File: src/rtl/dout_change_logger.sv
// -----------------------------------------------------------------------------
// dout_change_logger
//
// Purpose:
//   Watches the 5-state output sequencer's dout1/dout0 pair and logs every
//   change of the combined 4-bit code {dout1,dout0}. Each change produces a
//   record {prev_code, new_code, dwell}, where dwell is the number of edges the
//   previous code was sampled (saturating). Records are queued in a show-ahead
//   FIFO that a trace consumer drains over a valid/ready handshake.
//
// Ports:
//   clk        in   1        clock, rising edge
//   rst_n      in   1        asynchronous active-low reset
//   dout0      in   2        sequencer output 0 (low half of code)
//   dout1      in   2        sequencer output 1 (high half of code)
//   log_en     in   1        1: changes are pushed, 0: tracked only
//   rec_ready  in   1        consumer accepts rec_data this cycle
//   rec_valid  out  1        FIFO non-empty, rec_data holds the head record
//   rec_data   out  8+CW     {prev_code, new_code, dwell} at FIFO head
//   level      out  AW+1     records currently held, 0..DEPTH
//   ovf        out  1        sticky flag: a record was dropped on a full FIFO
//   ovf_clr    in   1        synchronous clear of ovf
// -----------------------------------------------------------------------------
module dout_change_logger #(
  parameter int CW    = 8,
  parameter int DEPTH = 8,
  parameter int AW    = 3
) (
  input  logic             clk,
  input  logic             rst_n,
  input  logic [1:0]       dout0,
  input  logic [1:0]       dout1,
  input  logic             log_en,
  input  logic             rec_ready,
  output logic             rec_valid,
  output logic [8+CW-1:0]  rec_data,
  output logic [AW:0]      level,
  output logic             ovf,
  input  logic             ovf_clr
);

  localparam int            RW         = 8 + CW;
  localparam logic [AW:0]   FULL_LEVEL = (AW+1)'(DEPTH);
  localparam logic [CW-1:0] HOLD_MAX   = '1;

  logic [3:0]    in_code;
  logic [3:0]    prev;
  logic [CW-1:0] hold;
  logic          chg;

  logic [RW-1:0] mem [DEPTH];
  logic [AW-1:0] wr_ptr;
  logic [AW-1:0] rd_ptr;
  logic [RW-1:0] new_rec;

  logic push_req;
  logic full;
  logic do_pop;
  logic do_push;
  logic drop;

  assign in_code = {dout1, dout0};
  assign chg     = (in_code != prev);
  assign new_rec = {prev, in_code, hold};

  assign full      = (level == FULL_LEVEL);
  assign rec_valid = (level != '0);
  assign rec_data  = mem[rd_ptr];

  // A push into a full FIFO still succeeds when the head is leaving on the
  // same edge; only a push with no room and no pop is dropped.
  assign push_req = chg && log_en;
  assign do_pop   = rec_valid && rec_ready;
  assign do_push  = push_req && (!full || do_pop);
  assign drop     = push_req && full && !do_pop;

  // Change tracker. The change edge itself counts as the first sample of the
  // new code, so hold restarts at 1 rather than 0.
  always_ff @(posedge clk or negedge rst_n) begin
    if (!rst_n) begin
      prev <= 4'h0;
      hold <= '0;
    end else begin
      prev <= in_code;
      if (chg) begin
        hold <= CW'(1);
      end else if (hold != HOLD_MAX) begin
        hold <= hold + CW'(1);
      end
    end
  end

  // Record storage has no reset; its contents are only observed while
  // rec_valid is high.
  always_ff @(posedge clk) begin
    if (do_push) begin
      mem[wr_ptr] <= new_rec;
    end
  end

  // Pointers wrap naturally at DEPTH because DEPTH is a power of two.
  always_ff @(posedge clk or negedge rst_n) begin
    if (!rst_n) begin
      wr_ptr <= '0;
      rd_ptr <= '0;
      level  <= '0;
    end else begin
      if (do_push) begin
        wr_ptr <= wr_ptr + AW'(1);
      end
      if (do_pop) begin
        rd_ptr <= rd_ptr + AW'(1);
      end
      case ({do_push, do_pop})
        2'b10:   level <= level + (AW+1)'(1);
        2'b01:   level <= level - (AW+1)'(1);
        default: level <= level;
      endcase
    end
  end

  // Sticky overflow flag; a drop on the same edge as ovf_clr keeps it set.
  always_ff @(posedge clk or negedge rst_n) begin
    if (!rst_n) begin
      ovf <= 1'b0;
    end else if (drop) begin
      ovf <= 1'b1;
    end else if (ovf_clr) begin
      ovf <= 1'b0;
    end
  end

endmodule

File: config.mk
export PLATFORM = ihp-sg13g2
export DESIGN_NAME = dout_change_logger
export DESIGN_NICKNAME = d
export VERILOG_FILES = /design/src/rtl/dout_change_logger.sv
export SDC_FILE = /design/constraint.sdc
export NUM_CORES = 1
export LEC_CHECK = 0
export ABC_AREA = 1
export BUFFER_PORTS_ARGS = -buffer_cell sg13g2_buf_4
export CAP_MARGIN = 20
export CORE_MARGIN = 20
export CORE_UTILIZATION = 60
export CTS_CLUSTER_DIAMETER = 60
export DETAILED_ROUTE_END_ITERATION = 7
export GPL_TIMING_DRIVEN = 1
export PLACE_DENSITY = 0.82
export SETUP_SLACK_MARGIN = 0.15
export SLEW_MARGIN = 20
export SYNTH_ARGS = -nofsm -noshare
export SYNTH_HDL_FRONTEND = slang
export SYNTH_SLANG_ARGS = --single-unit
File: constraint.sdc
create_clock -name clk -period 2.3 [get_ports clk]
set_clock_uncertainty 0.05 [all_clocks]
set_input_delay 0.115 -clock clk [delete_from_list [all_inputs] [get_ports clk]]
set_output_delay 0.115 -clock clk [all_outputs]
set_load 0.02 [all_outputs]
File: ihp-sg13g2_excerpts/config.mk
# Excerpt of ihp-sg13g2/config.mk
# The design's config.mk overrides what is set with ?=.
export DONT_USE_CELLS += \
sg13g2_lgcp_1 \
sg13g2_sighold \
sg13g2_slgcp_1 \
sg13g2_dfrbp_2
export CORE_MARGIN ?= 17.5
export PLACE_DENSITY ?= 0.65
export MIN_ROUTING_LAYER    ?= Metal2
export MAX_ROUTING_LAYER    ?= Metal5
File: ihp-sg13g2_excerpts/tech.lef
# Excerpt of ihp-sg13g2/lef/sg13g2_tech.lef
LAYER Metal2
  TYPE ROUTING ;
  DIRECTION VERTICAL ;
  PITCH 0.48 ;
  WIDTH 0.20 ;
END Metal2
LAYER Metal3
  TYPE ROUTING ;
  DIRECTION HORIZONTAL ;
  PITCH 0.42 ;
  WIDTH 0.20 ;
END Metal3
LAYER Metal4
  TYPE ROUTING ;
  DIRECTION VERTICAL ;
  PITCH 0.48 ;
  WIDTH 0.20 ;
END Metal4
LAYER Metal5
  TYPE ROUTING ;
  DIRECTION HORIZONTAL ;
  PITCH 0.42 ;
  WIDTH 0.20 ;
END Metal5
# Excerpt of ihp-sg13g2/lef/sg13g2_stdcell.lef
SITE CoreSite
  CLASS CORE ;
  SIZE 0.48 BY 3.78 ;
END CoreSite
File: ihp-sg13g2_excerpts/setRC.tcl
# Excerpt of ihp-sg13g2/setRC.tcl
# kohm/um and pF/um, for estimates until the routed wires are extracted.
set_layer_rc -layer Metal2 -resistance 2.53519E-03 -capacitance 1.69121E-04
set_layer_rc -layer Metal3 -resistance 1.54329E-03 -capacitance 1.82832E-04
set_layer_rc -layer Metal4 -resistance 6.31424E-04 -capacitance 1.66454E-04
set_layer_rc -layer Metal5 -resistance 6.84051E-04 -capacitance 8.57431E-05
set_wire_rc -signal -resistance 2.07259E-03 -capacitance 1.73072E-04
set_wire_rc -clock -resistance 2.48603E-03 -capacitance 1.44812E-04
File: ihp-sg13g2_excerpts/cells.lib
/* An excerpt, not the whole library; the values are those that the flow read. Cells: for some kinds
   of gate, the type with the most instances after synthesis of run 1. It also covers part of the
   worst setup path after layout of run 1. Some of that path's arcs have their delay table, with
   only the index points near the path's slews and loads. Of an arc's conditions, only those that
   set its delay on the path are kept. Other cells, attributes and tables are omitted. */
/* ihp-sg13g2/lib/sg13g2_stdcell_typ_1p20V_25C.lib */
library (sg13g2_stdcell_typ_1p20V_25C) {
  delay_model : table_lookup;
  capacitive_load_unit (1,pf);
  leakage_power_unit : "1pW";
  time_unit : "1ns";
  voltage_unit : "1V";
  input_threshold_pct_fall : 50;
  input_threshold_pct_rise : 50;
  nom_temperature : 25;
  nom_voltage : 1.2;
  output_threshold_pct_fall : 50;
  output_threshold_pct_rise : 50;
  slew_lower_threshold_pct_fall : 20;
  slew_lower_threshold_pct_rise : 20;
  slew_upper_threshold_pct_fall : 80;
  slew_upper_threshold_pct_rise : 80;
  operating_conditions (sg13g2_stdcell_typ_1p20V_25C) {
    process : 1;
    temperature : 25;
    voltage : 1.2;
  }
  lu_table_template (TIMING_DELAY_7x7ds1) {
    variable_1 : input_net_transition;
    variable_2 : total_output_net_capacitance;
  }
  cell (sg13g2_a21o_1) {
    area : 12.7008;
    pin (X) {
      direction : "output";
      function : "((A1*A2)+B1)";
      max_capacitance : 0.3;
      timing () {
        related_pin : "A1";
        timing_sense : positive_unate;
        timing_type : combinational;
        when : "!B1";
        cell_rise (TIMING_DELAY_7x7ds1) {
          index_1 ("0.174, 0.3294, 0.6408");
          index_2 ("0.001, 0.0234");
          values ( \
            "0.142067, 0.214006", \
            "0.179515, 0.252822", \
            "0.23237, 0.310828" \
          );
        }
      }
    }
    pin (A1) {
      direction : "input";
      capacitance : 0.00271758;
    }
    pin (A2) {
      direction : "input";
      capacitance : 0.00280734;
    }
    pin (B1) {
      direction : "input";
      capacitance : 0.00263163;
    }
  }
  cell (sg13g2_a221oi_1) {
    area : 14.5152;
    cell_leakage_power : 157.856;
    pin (Y) {
      direction : "output";
      function : "!((A1*A2)+(B1*B2)+C1)";
      max_capacitance : 0.3;
      timing () {
        related_pin : "C1";
        timing_sense : negative_unate;
        timing_type : combinational;
        when : "(!A1 * !A2 * B1 * !B2)";
        cell_fall (TIMING_DELAY_7x7ds1) {
          index_1 ("0.0186, 0.0966, 0.174");
          index_2 ("0.001, 0.0234");
          values ( \
            "0.0251661, 0.0766591", \
            "0.0502462, 0.123242", \
            "0.0637931, 0.158347" \
          );
        }
      }
    }
    pin (A1) {
      direction : "input";
      capacitance : 0.00296655;
    }
    pin (A2) {
      direction : "input";
      capacitance : 0.00300247;
    }
    pin (B1) {
      direction : "input";
      capacitance : 0.00292453;
    }
    pin (B2) {
      direction : "input";
      capacitance : 0.00302059;
    }
    pin (C1) {
      direction : "input";
      capacitance : 0.0028559;
    }
  }
  cell (sg13g2_buf_1) {
    area : 7.2576;
    pin (X) {
      direction : "output";
      function : "A";
      max_capacitance : 0.3;
      timing () {
        related_pin : "A";
        timing_sense : positive_unate;
        timing_type : combinational;
        cell_rise (TIMING_DELAY_7x7ds1) {
          index_1 ("0.0186, 0.0966, 0.174");
          index_2 ("0.001, 0.0234, 0.039, 0.0648, 0.108");
          values ( \
            "0.0497009, 0.115315, 0.158891, 0.230819, 0.350969", \
            "0.0829743, 0.149228, 0.192875, 0.26469, 0.385024", \
            "0.103788, 0.170779, 0.214343, 0.286279, 0.406452" \
          );
        }
      }
    }
    pin (A) {
      direction : "input";
      capacitance : 0.00226339;
    }
  }
  cell (sg13g2_buf_4) {
    area : 14.5152;
    pin (X) {
      direction : "output";
      function : "A";
      max_capacitance : 1.2;
      timing () {
        related_pin : "A";
        timing_sense : positive_unate;
        timing_type : combinational;
        cell_rise (TIMING_DELAY_7x7ds1) {
          index_1 ("0.0186, 0.0966");
          index_2 ("0.001, 0.0936");
          values ( \
            "0.0708627, 0.146472", \
            "0.112562, 0.189354" \
          );
        }
      }
    }
    pin (A) {
      direction : "input";
      capacitance : 0.00370215;
    }
  }
  cell (sg13g2_dfrbpq_1) {
    area : 48.9888;
    cell_leakage_power : 510.516;
    pin (Q) {
      direction : "output";
      function : "IQ";
      max_capacitance : 0.3;
      timing () {
        related_pin : "CLK";
        timing_sense : non_unate;
        timing_type : rising_edge;
        cell_rise (TIMING_DELAY_7x7ds1) {
          index_1 ("0.0186, 0.0966");
          index_2 ("0.0234, 0.039");
          values ( \
            "0.221556, 0.264872", \
            "0.259702, 0.303134" \
          );
        }
      }
    }
    pin (CLK) {
      direction : "input";
      capacitance : 0.00276968;
    }
    pin (D) {
      direction : "input";
      capacitance : 0.00141962;
    }
    pin (RESET_B) {
      direction : "input";
      capacitance : 0.00508666;
    }
    ff (IQ,IQN) {
      clear : "RESET_B'";
      clocked_on : "CLK";
      next_state : "D";
    }
  }
  cell (sg13g2_inv_1) {
    area : 5.4432;
    cell_leakage_power : 63.0032;
    pin (Y) {
      direction : "output";
      function : "!(A)";
      max_capacitance : 0.3;
      timing () {
        related_pin : "A";
        timing_sense : negative_unate;
        timing_type : combinational;
        cell_rise (TIMING_DELAY_7x7ds1) {
          index_1 ("0.0186, 0.0966, 0.174, 0.3294");
          index_2 ("0.0234, 0.039");
          values ( \
            "0.0848969, 0.128137", \
            "0.127379, 0.172342", \
            "0.16103, 0.211237", \
            "0.213087, 0.276414" \
          );
        }
      }
    }
    pin (A) {
      direction : "input";
      capacitance : 0.00286745;
    }
  }
  cell (sg13g2_nand2_1) {
    area : 7.2576;
    cell_leakage_power : 81.2456;
    pin (Y) {
      direction : "output";
      function : "!(A*B)";
      max_capacitance : 0.3;
      timing () {
        related_pin : "A";
        timing_sense : negative_unate;
        timing_type : combinational;
        cell_fall (TIMING_DELAY_7x7ds1) {
          index_1 ("0.0186, 0.0966, 0.174, 0.3294");
          index_2 ("0.001, 0.0234");
          values ( \
            "0.0301493, 0.124142", \
            "0.0529312, 0.165599", \
            "0.0657727, 0.201198", \
            "0.083334, 0.257155" \
          );
        }
      }
    }
    pin (A) {
      direction : "input";
      capacitance : 0.00288593;
    }
    pin (B) {
      direction : "input";
      capacitance : 0.00297812;
    }
  }
  cell (sg13g2_o21ai_1) {
    area : 9.072;
    cell_leakage_power : 126.64;
    pin (Y) {
      direction : "output";
      function : "!((A1+A2)*B1)";
      max_capacitance : 0.3;
    }
    pin (A1) {
      direction : "input";
      capacitance : 0.00337155;
    }
    pin (A2) {
      direction : "input";
      capacitance : 0.0033406;
    }
    pin (B1) {
      direction : "input";
      capacitance : 0.00320963;
    }
  }
}
After elaboration in Yosys (flattened, before gate mapping). Memory sizes are Yosys's and may differ from the RTL's. Index checks and enable logic that the tools add are counted.

Latch bits: 0. Memory bits (read-only): 0. Memories: 1. Flip-flop bits (word level): 23. Logic and storage cells: 36. Bits in writable memories: 128.

Memory list: mem (words 8, bits a word 16, read ports 1, clocked after memory_dff 0, wr ports 1, line 51) `logic [RW-1:0] mem [DEPTH];`.

Add/subtract/negate cells: 5. Shift-type cells: 0. Multiplexer cells: 7. Multiply operators: 0. Order comparisons: 0. Bitwise operators: 0. Eq/ne operators: 5. Divide/modulo/power cells: 0. Reduce and logical (&&, ||, !) cells: 12.

Operators with widths (count): $mux W8 (2); $add A8 B1 Y8 const B (1); $ne A8 B8 Y1 const B (1); $pmux W4 S2 (1); $add A3 B1 Y3 const B (2); $reduce_bool A2 Y1 (3); $logic_and A1 B1 Y1 (5); $add A4 B1 Y4 const B (1); $eq A4 B4 Y1 const B (1); $mux W1 (4); $ne A4 B4 Y1 (1); $reduce_bool A4 Y1 (1); $sub A4 B1 Y4 const B (1); $eq A2 B1 Y1 const B (1); $eq A2 B2 Y1 const B (1); $logic_not A1 Y1 (2); $logic_or A1 B1 Y1 (1).

Longest topological paths before layout. Gate-level depths: netlist of run 1.

Depth in word-level cells: 6. Depth in mapped cells: 13. Mapped depth without buffers: 13.

Worst setup path after synthesis of run 1. No wires, ideal clock.

Kind: register to register. Start point: register level[0]. End point: memory mem[3][7] in the netlist's numbering. Setup time: 128 ps. Cell stages (with the launch flop): 10. Required time: 2122 ps. Setup slack: 1043 ps. Arrival time: 1078 ps. Cell sequence: dfrbpq_1 > nor3_2 > nand3_1 > nand3_1 > buf_4 > nor2_2 > nand3_1 > buf_4 > buf_8 > o21ai_1.

Cells in the longest elaborated chain, start to end: 6. Elaborated cells between the ends (all ways): 8. Those cells by class: 1 x eq/ne; 2 x mux; 5 x reduce/logical.

RTL lines: start, declared (line 37) `output logic [AW:0] level,`; start signal, assigned (line 115) `2'b10: level <= level + (AW+1)'(1);`; start signal, assigned (line 116) `2'b01: level <= level - (AW+1)'(1);`; start signal, assigned (line 117) `default: level <= level;`; $eq A4 B4 Y1 / $reduce_bool A4 Y1 (equally long branches) (line 66, 67); $logic_not A1 Y1 / $logic_and A1 B1 Y1 (equally long branches) (line 74, 73); $logic_or A1 B1 Y1 (*) (line 74) `assign do_push = push_req && (!full || do_pop);`; $logic_and A1 B1 Y1 (*) (line 74); $mux W1 (*) (line 96) `if (do_push) begin`; $mux W1 (implied by the code) (*) (line 97) `mem[wr_ptr] <= new_rec;`; end, declared (line 51).

Mark *: on every way between the ends. The rest lies on a longest branch, timed or not.

Worst setup path after layout of run 1.
Start point: register rd_ptr[0]. End point: output port rec_data[5].

Cells in the longest elaborated chain, start to end: 1.

RTL lines: start, declared (line 53) `logic [AW-1:0] rd_ptr;`; start signal, assigned (line 112) `rd_ptr <= rd_ptr + AW'(1);`; $mem_v2 Z8 W16; end, declared (line 36) `output logic [8+CW-1:0] rec_data,`.

No other way between the ends.

The excerpt's cells in the synthesized netlist of run 1.
Cells by type: dfrbpq_1 (count 151, area of all instances 7397.3 um^2); nand2_1 (count 146, area of all instances 1059.6 um^2); o21ai_1 (count 141, area of all instances 1279.2 um^2); inv_1 (count 39, area of all instances 212.3 um^2); a221oi_1 (count 25, area of all instances 362.9 um^2); buf_1 (count 20, area of all instances 145.2 um^2); buf_4 (count 14, area of all instances 203.2 um^2); a21o_1 (count 7, area of all instances 88.9 um^2); other types (21) (count 175, area of all instances 1850.1 um^2); all cells (count 718, area of all instances 12598.6 um^2).

Worst setup path after layout of run 1, arc by arc. Loads are pin plus wire capacitance. Wire resistance can move a delay away from a plain table lookup.

Kind: register to output. Launch clock arrival: 0.3620 ns.

Arcs: dfrbpq_1 (timing arc CLK -> Q, edges rise -> rise, input wire delay 0.0000 ns, input transition 0.0277 ns, load 0.0284 pF, cell delay 0.2396 ns, arrival at the output 0.6017 ns); nand2_1 (timing arc A -> Y, edges rise -> fall, input wire delay 0.0003 ns, input transition 0.1208 ns, load 0.0148 pF, cell delay 0.1305 ns, arrival at the output 0.7325 ns); inv_1 (timing arc A -> Y, edges fall -> rise, input wire delay 0.0001 ns, input transition 0.1088 ns, load 0.0288 pF, cell delay 0.1483 ns, arrival at the output 0.8809 ns); buf_1 (timing arc A -> X, edges rise -> rise, input wire delay 0.0002 ns, input transition 0.1305 ns, load 0.0318 pF, cell delay 0.1820 ns, arrival at the output 1.0632 ns); buf_1 (timing arc A -> X, edges rise -> rise, input wire delay 0.0003 ns, input transition 0.1358 ns, load 0.0459 pF, cell delay 0.2224 ns, arrival at the output 1.2858 ns); a21o_1 (timing arc A1 -> X, edges rise -> rise, input wire delay 0.0010 ns, input transition 0.1920 ns, load 0.0051 pF, cell delay 0.1596 ns, arrival at the output 1.4464 ns); a221oi_1 (timing arc C1 -> Y, edges rise -> fall, input wire delay 0.0000 ns, input transition 0.0396 ns, load 0.0110 pF, cell delay 0.0573 ns, arrival at the output 1.5038 ns); a21oi_1 (timing arc B1 -> Y, edges fall -> rise, input wire delay 0.0002 ns, input transition 0.1235 ns, load 0.0062 pF, cell delay 0.1114 ns, arrival at the output 1.6153 ns); buf_4 (timing arc A -> X, edges rise -> rise, input wire delay 0.0001 ns, input transition 0.0904 ns, load 0.0243 pF, cell delay 0.1284 ns, arrival at the output 1.7438 ns).

Arrival time: 1.7443 ns. Required time: 2.1350 ns. Setup slack: 0.3907 ns.

==> results of run 1 <==
==> report_power, final <==
part / total, W / internal (W) / switching (W)
clock: 0.00298 / 0.00207 / 0.000906
sequential: 0.00483 / 0.00452 / 0.000301
combinational: 0.00237 / 0.000926 / 0.00145
total: 0.0102 / 0.00752 / 0.00265
==> timing repair <==
action                                  in CTS  in global routing
endpoints found under the setup margin       0                  0
hold endpoints to repair                     9                  0
hold buffers                                 9                  0
==> layer usage <==
metal   share of wire [%]  vias up
Metal5             0.0081        -
Metal1                  -     2927
Metal2                 51     2698
Metal3                 43      242
Metal4                6.3        2
==> cell usage in the layout (no fill, tap or decap), types with 2 or more instances in the layout <==
| cell | synthesis | layout |
|---|---|---|
| dfrbpq_1 | 151 | 151 |
| nand2_1 | 146 | 146 |
| o21ai_1 | 141 | 141 |
| tiehi | 1 | 128 |
| buf_1 | 20 | 71 |
| inv_1 | 39 | 48 |
| buf_8 | 3 | 33 |
| nand2b_1 | 31 | 31 |
| buf_4 | 14 | 30 |
| a221oi_1 | 25 | 25 |
| a21oi_1 | 25 | 25 |
| nand3_1 | 24 | 24 |
| a22oi_1 | 16 | 16 |
| buf_16 | 0 | 16 |
| nand2_2 | 12 | 12 |
| nor2_1 | 11 | 11 |
| mux2_1 | 11 | 11 |
| dlygate4sd3_1 | 0 | 9 |
| a21o_1 | 7 | 7 |
| xor2_1 | 6 | 6 |
| xnor2_1 | 5 | 5 |
| nor2_2 | 4 | 4 |
| nor3_1 | 4 | 4 |
| nor3_2 | 2 | 2 |
| nor2b_1 | 2 | 2 |
| and2_1 | 2 | 2 |
| inv_4 | 2 | 2 |
==> worst paths after layout <==
path	start	to	slack [ps]	cells after the start
worst max register to register	level[0]	mem[2][13]	420	8
worst max-delay path	rd_ptr[0]	rec_data[5]	390	8
worst min register to register	mem[0][6]	mem[0][6]	230	2
max in group asynchronous	rst_n	hold[0]	1410	4
worst min-delay path	dout1[1]	prev[3]	180	2
min in group asynchronous	rst_n	prev[1]	260	2
==> sequential cells by signal (all words and copies together) (netlist names) <==
signal	cells
mem	128
wr_ptr	3
rd_ptr	3
ovf	1
hold	8
prev	4
level	4
==> critical path, cell delays in order (launching register included) <==
cell	delay [ps]
dfrbpq_1	240
nand2_1	130
inv_1	150
buf_1	180
buf_1	220
a21o_1	160
a221oi_1	60
a21oi_1	110
buf_4	130
==> layout make-up <==
cell class / count / area, um2 / area share, %
Multi-Input combinational cell: 476 / 4430 / 28.3
Sequential cell: 151 / 7400 / 47.2
Tie cell: 128 / 929 / 5.93
Inverter: 42 / 241 / 1.54
Timing Repair Buffer: 111 / 1110 / 7.07
Clock inverter: 9 / 49.0 / 0.313
Clock buffer: 49 / 1500 / 9.60
==> kinds of logic (layout without fill, tap and decap cells) <==
| group | Yosys count | in the layout | synth area share, % |
|---|---|---|---|
| AOI/OAI and AO/OA | 215 | 215 | 17.0 |
| xor gates and xnor gates | 11 | 11 | 1.27 |
| buffers and inverters | 90 | 211 | 6.03 |
| DFF | 151 | 151 | 58.7 |
| muxes | 11 | 11 | 1.58 |
| other | 1 | 128 | 0.0576 |
| and+or+nand+nor | 239 | 239 | 15.3 |
==> cells in the mapped netlist (5+ instances only) <==
library cell	n
a221oi_1	25
nand2_2	12
xnor2_1	5
dfrbpq_1	151
nor2_1	11
a21oi_1	25
buf_2	11
mux2_1	11
buf_1	20
o21ai_1	141
inv_1	39
buf_4	14
nand2_1	146
xor2_1	6
a22oi_1	16
a21o_1	7
nand2b_1	31
nand3_1	24
==> per-stage QoR <==
step | cells | instance area, um2
3_3_place_gp | 899 | 14000
5_1_grt | 966 | 15700
6_report | 966 | 15700
2_1_floorplan | 845 | 13500
3_5_place_dp | 899 | 14000
4_1_cts | 966 | 15700
==> metrics.txt, run 1 <==
Synth Flop Type=dfrbpq_1; utilization after layout=between 70% and 80%; Initial Util=between 60% and 70%; vias post-DR=roughly 5900; VDD IR max=roughly 9300 uV; Area Growth Syn to Fin=24.3%; setup tns final=0 ps; Vias/cell=a little over 6; GR Util All Layers=between 10% and 20%; CTS tree=done; Tcrit/Tclk final=between 80% and 90%; GP Congestion=approximately 0.5; Final setup viols=0; RSZ-0062 raised after global routing=no; Worst Path Class, Setup=register to primary output; cell area power density=650 mW/mm2; Clock transition at path regs=~30 ps; Yosys cell types=29; Metal3 WL post-DR=10600 um; slew of the pin with the lowest slew margin=about 340 ps; Top-Level Pins=31; CP startpoint kind=register; layout cell share with drive strength beyond 1=roughly a tenth; final setup margin=a little under 400 ps; postcts setup bufs=0; initial DRC count=between 400 and 500; number of synthesized register bits=~150; register area share after synthesis=between 50% and 60%; GRT Metal3 Usage=about 15%; WL Metal2=12700 um; insertion delay to the later sink of the worst-skew pair=between 300 and 400 ps; synthesized area=0.0126 mm2; hold crit path type=primary input to register; status=finished with violations; hold violation count in the final report=0; largest net degree at the start of global routing=17; hold slack=between 150 and 200 ps; Synth Warn #=1; Die X=~180 um; Data required, critical path=about 2100 ps; DP HPWL=around 17000 um; Avg Cell Area, Syn=roughly 18 um2; core footprint=roughly 0.020 mm2; failing checks=fanout limit; max-slew violations=0; kind of end point of the critical path=primary output; DRC=0; Rows=37; Max Root-Sink Buffers=3; Yosys top cell area share=between 50% and 60%; Clock Tree Root=buf_8; busiest grt layer=Metal2; # Taps=0; H-tree lvl count=5; antenna fix cells=0; leakage dissipation=about 410 nW; GR Metal4 Demand/Resource=less than 1%; # resized after CTS=0; Synth area leaders=dfrbpq_1 (59%), o21ai_1 (10%), nand2_1 (8.4%); f_max=around 520 MHz; Worst Path Arrival=1740 ps; Metal2 Use GR=between 20% and 30%; CTS Sinks=151; crit-path max FO=8; IO buf count=30; chip height=between 150 and 200 um; routed len/inst=25.7 um; fill count=759; antenna violations before repair=0; vias in the first global route=around 6000; Congestion Overflow GR=0; Die ar.=between 0.03 and 0.04 mm2; worst slack at placement=roughly 540 ps; global-route wire length before repair=between 30000 and 40000 um; CTS buffer count=49; cells after synthesis=between 700 and 800; maxcap violations=0; Slew HR=between 80 and 90%; routed wl Metal4=around 1600 um; post-synth top area cell=dfrbpq_1; pins over their fanout limit=1; TritonRoute pass-1 iters=4; wirelength, routed=around 25000 um; Antenna Nets Post-Route=0; Final min period=between 1500 and 2000 ps; Final nets=~970; total power=between 0.01 and 0.015 W
No activity file was read; power rests on OpenSTA's default activity.
==> inputs of run 2 (changes only) <==
--- a/config.mk
+++ b/config.mk
@@ -5,15 +5,15 @@
 export SDC_FILE = /design/constraint.sdc
 export NUM_CORES = 1
 export LEC_CHECK = 0
-export ABC_AREA = 1
+export ABC_AREA = 0
 export BUFFER_PORTS_ARGS = -buffer_cell sg13g2_buf_4
 export CAP_MARGIN = 20
 export CORE_MARGIN = 20
-export CORE_UTILIZATION = 60
+export CORE_UTILIZATION = 55
 export CTS_CLUSTER_DIAMETER = 60
 export DETAILED_ROUTE_END_ITERATION = 7
 export GPL_TIMING_DRIVEN = 1
-export PLACE_DENSITY = 0.82
+export PLACE_DENSITY = 0.78
 export SETUP_SLACK_MARGIN = 0.15
 export SLEW_MARGIN = 20
 export SYNTH_ARGS = -nofsm -noshare
==> constraint.sdc (replaced) <==
create_clock -name clk -period 1.7 [get_ports clk]
set_clock_uncertainty 0.05 [all_clocks]
set_input_delay 0.085 -clock clk [delete_from_list [all_inputs] [get_ports clk]]
set_output_delay 0.085 -clock clk [all_outputs]
set_load 0.02 [all_outputs]
==> run 2 against run 1 <==
The run still ends with fanout limit unresolved. Global-route usage fell by 2.3 points. Area after synthesis rose by 2.6%. Cell count fell by 26%. Combinational power grew 47%. Clock power is 35% higher. Worst hold slack lost 34 ps. First-iteration DRC count fell by 61%. Wire length fell by 16%. Via count decreased by 28%. Cell area grew 1.6%. Worst setup slack worse by 140 ps. Critical path type unchanged. Critical endpoint is now rec_data[13]. Largest cell class unchanged.
==> metrics.txt, run 2 <==
most frequent cells in the layout=dfrbpq_1 (149), mux2_1 (145), tiehi (128), buf_1 (40), buf_4 (39); f_max=689 MHz; max FFs per register=128 (unchanged); Rows=39 (+5.4%); antenna violations before repair=0 (unchanged); Multi-input gate area=0.00476 mm2 (+7.4%); Max Root-Sink Buffers=3 (unchanged); most common cell in the netlist=dfrbpq_1; Final setup viols=0 (unchanged); CTS tree=done; crit-path leading delay family=buffers and inverters; RSZ-0062 raised after global routing=no; post-synth top area cell=dfrbpq_1; insertion delay to the later sink of the worst-skew pair=370 ps (about the same); Synth area leaders=dfrbpq_1 (57%), mux2_1 (20%), mux4_1 (9.4%); H-tree lvl count=5 (unchanged); maxcap violations=0 (unchanged); Top Registers=mem (128), hold (8); Hold Path End=prev[0]; Yosys top cell area share=57.2% (-1.5 points); largest net degree at the start of global routing=17 (unchanged); critical-path cell list=buf_1, mux4_1, mux2_1, buf_4; antenna fix cells=0 (unchanged); chip height=193 um (+4.5%); pins over their fanout limit=1 (unchanged); Slowest cell on crit path=buf_1; VDD IR max=11800 uV (+26%); wirelength, routed=20900 um (-16%); Slew HR=87.6% (+1.3 points); reg-to-reg setup timing slack=270 ps (-150 ps); Avg Cell Area, Syn=27.2 um2 (+55%); routed len/inst=29.2 um (+14%); GR Util All Layers=7.76% (-2.3 points); hold crit path type=primary input to register; Synth Flop Type=dfrbpq_1; Final min period=about 1500 ps; register area share after synthesis=57.2% (-1.5 points); cells after synthesis=475 (-34%); kind of end point of the critical path=primary output; vias post-DR=4206 (-28%); Congestion Overflow GR=0 (unchanged); Vias/cell=5.88 (-3.2%); Seq. cell area=0.00740 mm2 (about the same); Largest Register=mem; core footprint=0.0226 mm2 (+12%); Final nets=717 (-26%); Synth Warn #=1 (unchanged); hold violation count in the final report=0 (unchanged); GP Congestion=0.494 (-0.68%); biggest cell delay along the critical path=260 ps (+20 ps); Data required, critical path=1560 ps (-570 ps); WHS Path Cells=2 (unchanged); global-route wire length before repair=32500 um (-18%); Die X=193 um (+4.5%); slew of the pin with the lowest slew margin=311 ps (-33.2 ps); Tcrit/Tclk final=a little under nine tenths; Area Growth Syn to Fin=23.2%; Post-synth top cells=dfrbpq_1 (151), mux2_1 (145), mux4_1 (32), buf_1 (16); most common cell after layout, fill and taps aside=dfrbpq_1; CP startpoint kind=register; worst r2r src=level[2]; Clock transition at path regs=30 ps (about the same); hold slack=145 ps (-34.3 ps); crit path launch=rd_ptr[1]; crit-path max FO=7 (-1); TritonRoute pass-1 iters=4 (unchanged); WP buf/inv=2 (-2); max-slew violations=0 (unchanged); # Taps=0 (unchanged); end of the worst register-to-register path=mem[2][9]; R2R depth=6 (-2); Worst Path Arrival=1320 ps (-420 ps); cell area power density=891 mW/mm2 (+37%); fill count=905 (+19%); DP HPWL=14600 um (-15%); number of synthesized register bits=151 (unchanged); vias in the first global route=4628 (-21%); Initial Util=57.2% (-5.1 points); CTS Sinks=151 (unchanged); failing checks=fanout limit; IO buf count=30 (unchanged); Clock Tree Root=buf_8; leakage dissipation=555 nW (+35%); setup tns final=0 ps (unchanged); Antenna Nets Post-Route=0 (unchanged); Top-Level Pins=31 (unchanged); initial DRC count=187 (-61%); Worst Path Class, Setup=register to primary output; Min-Delay Startpoint=dout0[0]; Die ar.=0.0374 mm2 (+9.3%); layout cell share with drive strength beyond 1=15.8% (+5.2 points); Yosys cell types=30 (+3.4%); CTS buffer count=49 (unchanged); DRC=0 (unchanged); status=finished with violations; synthesized area=0.0129 mm2 (+2.6%)
run 2: cell count changes after synthesis, moves of 6 or more:
| cell | before | now |
|---|---|---|
| a22oi_1 | 16 | 3 |
| a21o_1 | 7 | 1 |
| nand2_2 | 12 | 0 |
| nand2_1 | 146 | 15 |
| a21oi_1 | 25 | 5 |
| inv_1 | 39 | 9 |
| a221oi_1 | 25 | 0 |
| mux4_1 | 0 | 32 |
| mux2_1 | 11 | 145 |
| buf_8 | 3 | 10 |
| nand2b_1 | 31 | 2 |
| xnor2_1 | 5 | 12 |
| nand3_1 | 24 | 8 |
| o21ai_1 | 141 | 3 |
run 2: per-stage QoR:
step                      area (um2)  util, %  total power [W]  cells  setup slack, ps
final                          15900     70.5           0.0142    715              248
after global routing           15900     70.5           0.0147    715              155
after CTS                      15800     69.9           0.0142    706              133
after detailed placement       14100     62.3           0.0101    639              118
after global placement         14100     62.3          0.00999    639              180
after floorplan                13800        -          0.00923    602              305
run 2: area by class of cell:
cell class	count	area share [%]
clock inverters	9	0.308
clock buffers	49	9.45
tie cells	128	5.84
repair buffers	104	7.67
flip-flops and latches	151	46.5
inverters	9	0.308
multi-input cells	265	29.9
run 2: worst max path at each step:
stage	cells past startpoint	slack, ps	end
2_1_floorplan	9	300	mem[7][5]
3_3_place_gp	6	180	mem[7][1]
3_5_place_dp	6	120	mem[7][2]
4_1_cts	4	130	rec_data[0]
5_1_grt	6	160	mem[2][11]
6_report	4	250	rec_data[13]
run 2: repair_timing:
action	CTS	global route
hold buffers	9	0
setup endpoints to repair	21	89
setup buffers	0	9
pin swaps	0	4
gates resized for setup	7	10
hold endpoints to repair	18	0
run 2: report_power, final:
part,internal (W),switching [W]
Clock,0.00280,0.00123
Sequential,0.00620,0.000458
Combinational,0.00222,0.00128
run 2: routing by layer:
| layer | wire length, um | part of all wire, % | track usage [%] | up-vias |
|---|---|---|---|---|
| Metal1 | - | - | - | 2211 |
| Metal2 | 11700 | 56 | 19.5 | 1950 |
| Metal3 | 8970 | 43 | 12.3 | 45 |
| Metal4 | 186 | 0.89 | 0 | 0 |
| Metal5 | 0 | 0 | 0 | - |
run 2: logic make-up after synthesis:
logic type                after synthesis  share of synthesized area (%)
and+or+nand+nor                        60                           4.28
muxes                                 177                           29.8
AOI/OAI and AO/OA                      12                          0.912
buffers and inverters                  58                           5.91
other                                   1                         0.0562
xor gates and xnor gates               16                           1.80
DFF                                   151                           57.2
==> inputs of run 3 (changes only) <==
--- a/config.mk
+++ b/config.mk
@@ -5,15 +5,15 @@
 export SDC_FILE = /design/constraint.sdc
 export NUM_CORES = 1
 export LEC_CHECK = 0
-export ABC_AREA = 0
+export ABC_AREA = 1
 export BUFFER_PORTS_ARGS = -buffer_cell sg13g2_buf_4
 export CAP_MARGIN = 20
 export CORE_MARGIN = 20
-export CORE_UTILIZATION = 55
+export CORE_UTILIZATION = 54
 export CTS_CLUSTER_DIAMETER = 60
 export DETAILED_ROUTE_END_ITERATION = 7
 export GPL_TIMING_DRIVEN = 1
-export PLACE_DENSITY = 0.78
+export PLACE_DENSITY = 0.77
 export SETUP_SLACK_MARGIN = 0.15
 export SLEW_MARGIN = 20
 export SYNTH_ARGS = -nofsm -noshare
==> run 3 against run 2 <==
The run still ends with fanout limit unresolved. Global-route usage increased by 1.4 points. Critical path depth increased by 7. Die area decreased by 0.55%. Sequential power decreased by 2%. Worst setup slack got worse by 49 ps. Via count increased by 40%.
==> metrics.txt, run 3 (synthesis results as in run 1) <==
hold crit path type=primary input to register; global-route wire length before repair=39000 um (+20%); hold violation count in the final report=0 (unchanged); Final min period=1500 ps (+48.7 ps); clock power share=28.7% (+0.3 points); TritonRoute pass-1 iters=4 (unchanged); Tcrit/Tclk final=88.3% (+2.9 points); vias post-DR=5890 (+40%); antenna fix cells=0 (unchanged); Final setup viols=0 (unchanged); VDD IR max=17100 uV (+45%); max-slew violations=0 (unchanged); # Taps=0 (unchanged); Data required, critical path=1880 ps (+320 ps); maxcap violations=0 (unchanged); Max Root-Sink Buffers=3 (unchanged); slew of the pin with the lowest slew margin=321 ps (+10.3 ps); Multi-input gate area=0.00445 mm2 (-6.5%); f_max=666 MHz (-3.2%); DRC=0 (unchanged); Seq pwr share=46.5% (-0.4 points); H-tree lvl count=5 (unchanged); vias in the first global route=5899 (+27%); CTS tree=done; utilization after layout=71.5% (+1.0 points); max FFs per register=128 (unchanged); CP startpoint kind=register; status=finished with violations; antenna violations before repair=0 (unchanged); most frequent cells in the layout=dfrbpq_1 (147), nand2_1 (145), o21ai_1 (141), tiehi (128), buf_1 (49); Slew HR=87.2% (-0.41 points); leakage dissipation=521 nW (-6.1%); most common cell after layout, fill and taps aside=dfrbpq_1; CTS buffer count=49 (unchanged); IO buf count=30 (unchanged); core footprint=0.0224 mm2 (-0.63%); chip height=193 um (-0.28%); failing checks=fanout limit; combinational share of power=24.8% (+0.2 points); insertion delay to the later sink of the worst-skew pair=370 ps (about the same); CTS Sinks=151 (unchanged); Rows=39 (unchanged); Top-Level Pins=31 (unchanged); RSZ-0062 raised after global routing=yes; Die ar.=0.0372 mm2 (-0.55%); Seq. cell area=0.00740 mm2 (about the same); reg-to-reg setup timing slack=200 ps (-70 ps); Die X=193 um (-0.28%); Clock transition at path regs=30 ps (about the same); layout cell share with drive strength beyond 1=15.8% (+0.033 points); Net Sw Frac=25.8% (+4.9 points); wirelength, routed=25000 um (+20%); Switching Power=0.00362 W (+22%); Clock Tree Root=buf_8; kind of end point of the critical path=register; Internal=0.0104 W (-7.1%); initial DRC count=405 (+120%); Antenna Nets Post-Route=0 (unchanged); Congestion Overflow GR=0 (unchanged); GP Congestion=0.509 (+3.0%); Largest Register=mem; routed len/inst=25.3 um (-13%); Top Registers=mem (128), hold (8); DP HPWL=17300 um (+18%); Worst Path Arrival=1680 ps (+360 ps); Vias/cell=5.98 (+1.7%); Initial Util=56.2% (-1.1 points); setup tns final=0 ps (unchanged); crit-path max FO=7 (unchanged); cell area power density=875 mW/mm2 (-1.8%); Area Growth Syn to Fin=27.3%; Worst Path Class, Setup=register to register; fill count=979 (+8.2%); crit path launch=prev[3]; worst r2r src=prev[3]; GR Util All Layers=9.15% (+1.4 points); pins over their fanout limit=1 (unchanged); Final nets=987 (+38%); largest net degree at the start of global routing=17 (unchanged); Min-Delay Startpoint=log_en
[run 3: cell count changes in the layout (fill, tap and decap cells not counted), sizes merged, moves of 13 or more]
cell	delta
nand2	+143
o21ai	+138
mux2	-134
inv	+33
mux4	-32
nand2b	+29
buf	+27
a221oi	+25
a21oi	+21
nand3	+16
a22oi	+13
[run 3: critical path, stage by stage (launching register included)]
cell and delay [ps]:
dfrbpq_1 200, xor2_1 120, nor2_1 50, nand2_2 40
nand3_1 90, buf_4 100, nor2_2 120, buf_1 100
nand3_1 110, buf_4 130, buf_2 120, o21ai_1 130
[run 3: repair_timing]
item,CTS,global route
endpoints found under the setup margin,65,107
pin swaps,3,10
gates resized for setup,26,29
hold buffers,8,0
setup buffers,3,11
hold endpoints to repair,11,0
[run 3: stage by stage]
step                cells  area [um2]  setup WS (ps)  total power (W)  hold WS, ps
detailed placement    905       14000           88.0          0.00969          138
global route          985       16000            109           0.0146         65.5
floorplan             845       13500            443          0.00848         67.2
CTS                   974       15800            106           0.0139         25.3
finish                985       16000            199           0.0140         77.4
global placement      905       14000            166          0.00957          138
[run 3: final timing paths]
path	endpoint	depth (start not counted)
max reg2reg	mem[2][3]	11
min in group asynchronous	hold[7]	2
min reg2reg	mem[4][15]	2
min	wr_ptr[1]	6
max	mem[2][3]	11
max in group asynchronous	level[1]	4
[run 3: layout make-up]
class	instances	area share (%)
Clock buffer	49	9.38
Clock inverter	9	0.305
Inverter	42	1.57
Multi-Input combinational cell	476	27.8
Sequential cell	151	46.2
Tie cell	128	5.79
Timing Repair Buffer	130	9.04
[run 3: power groups by stage]
stage,Combinational (W),Sequential [W],Clock [W]
finish,0.00348,0.00653,0.00403
global placement,0.00307,0.00650,0
detailed placement,0.00316,0.00653,0
CTS,0.00333,0.00652,0.00405
global route,0.00380,0.00659,0.00422
floorplan,0.00207,0.00641,0
[run 3: layer usage]
metal | vias to the layer above | GRT usage, % | routed length (um)
Metal4 | 4 | 0.0848 | 1140
Metal5 | - | 0 | 69
Metal3 | 199 | 14.0 | 10700
Metal2 | 2728 | 23.5 | 13100
Metal1 | 2959 | - | -
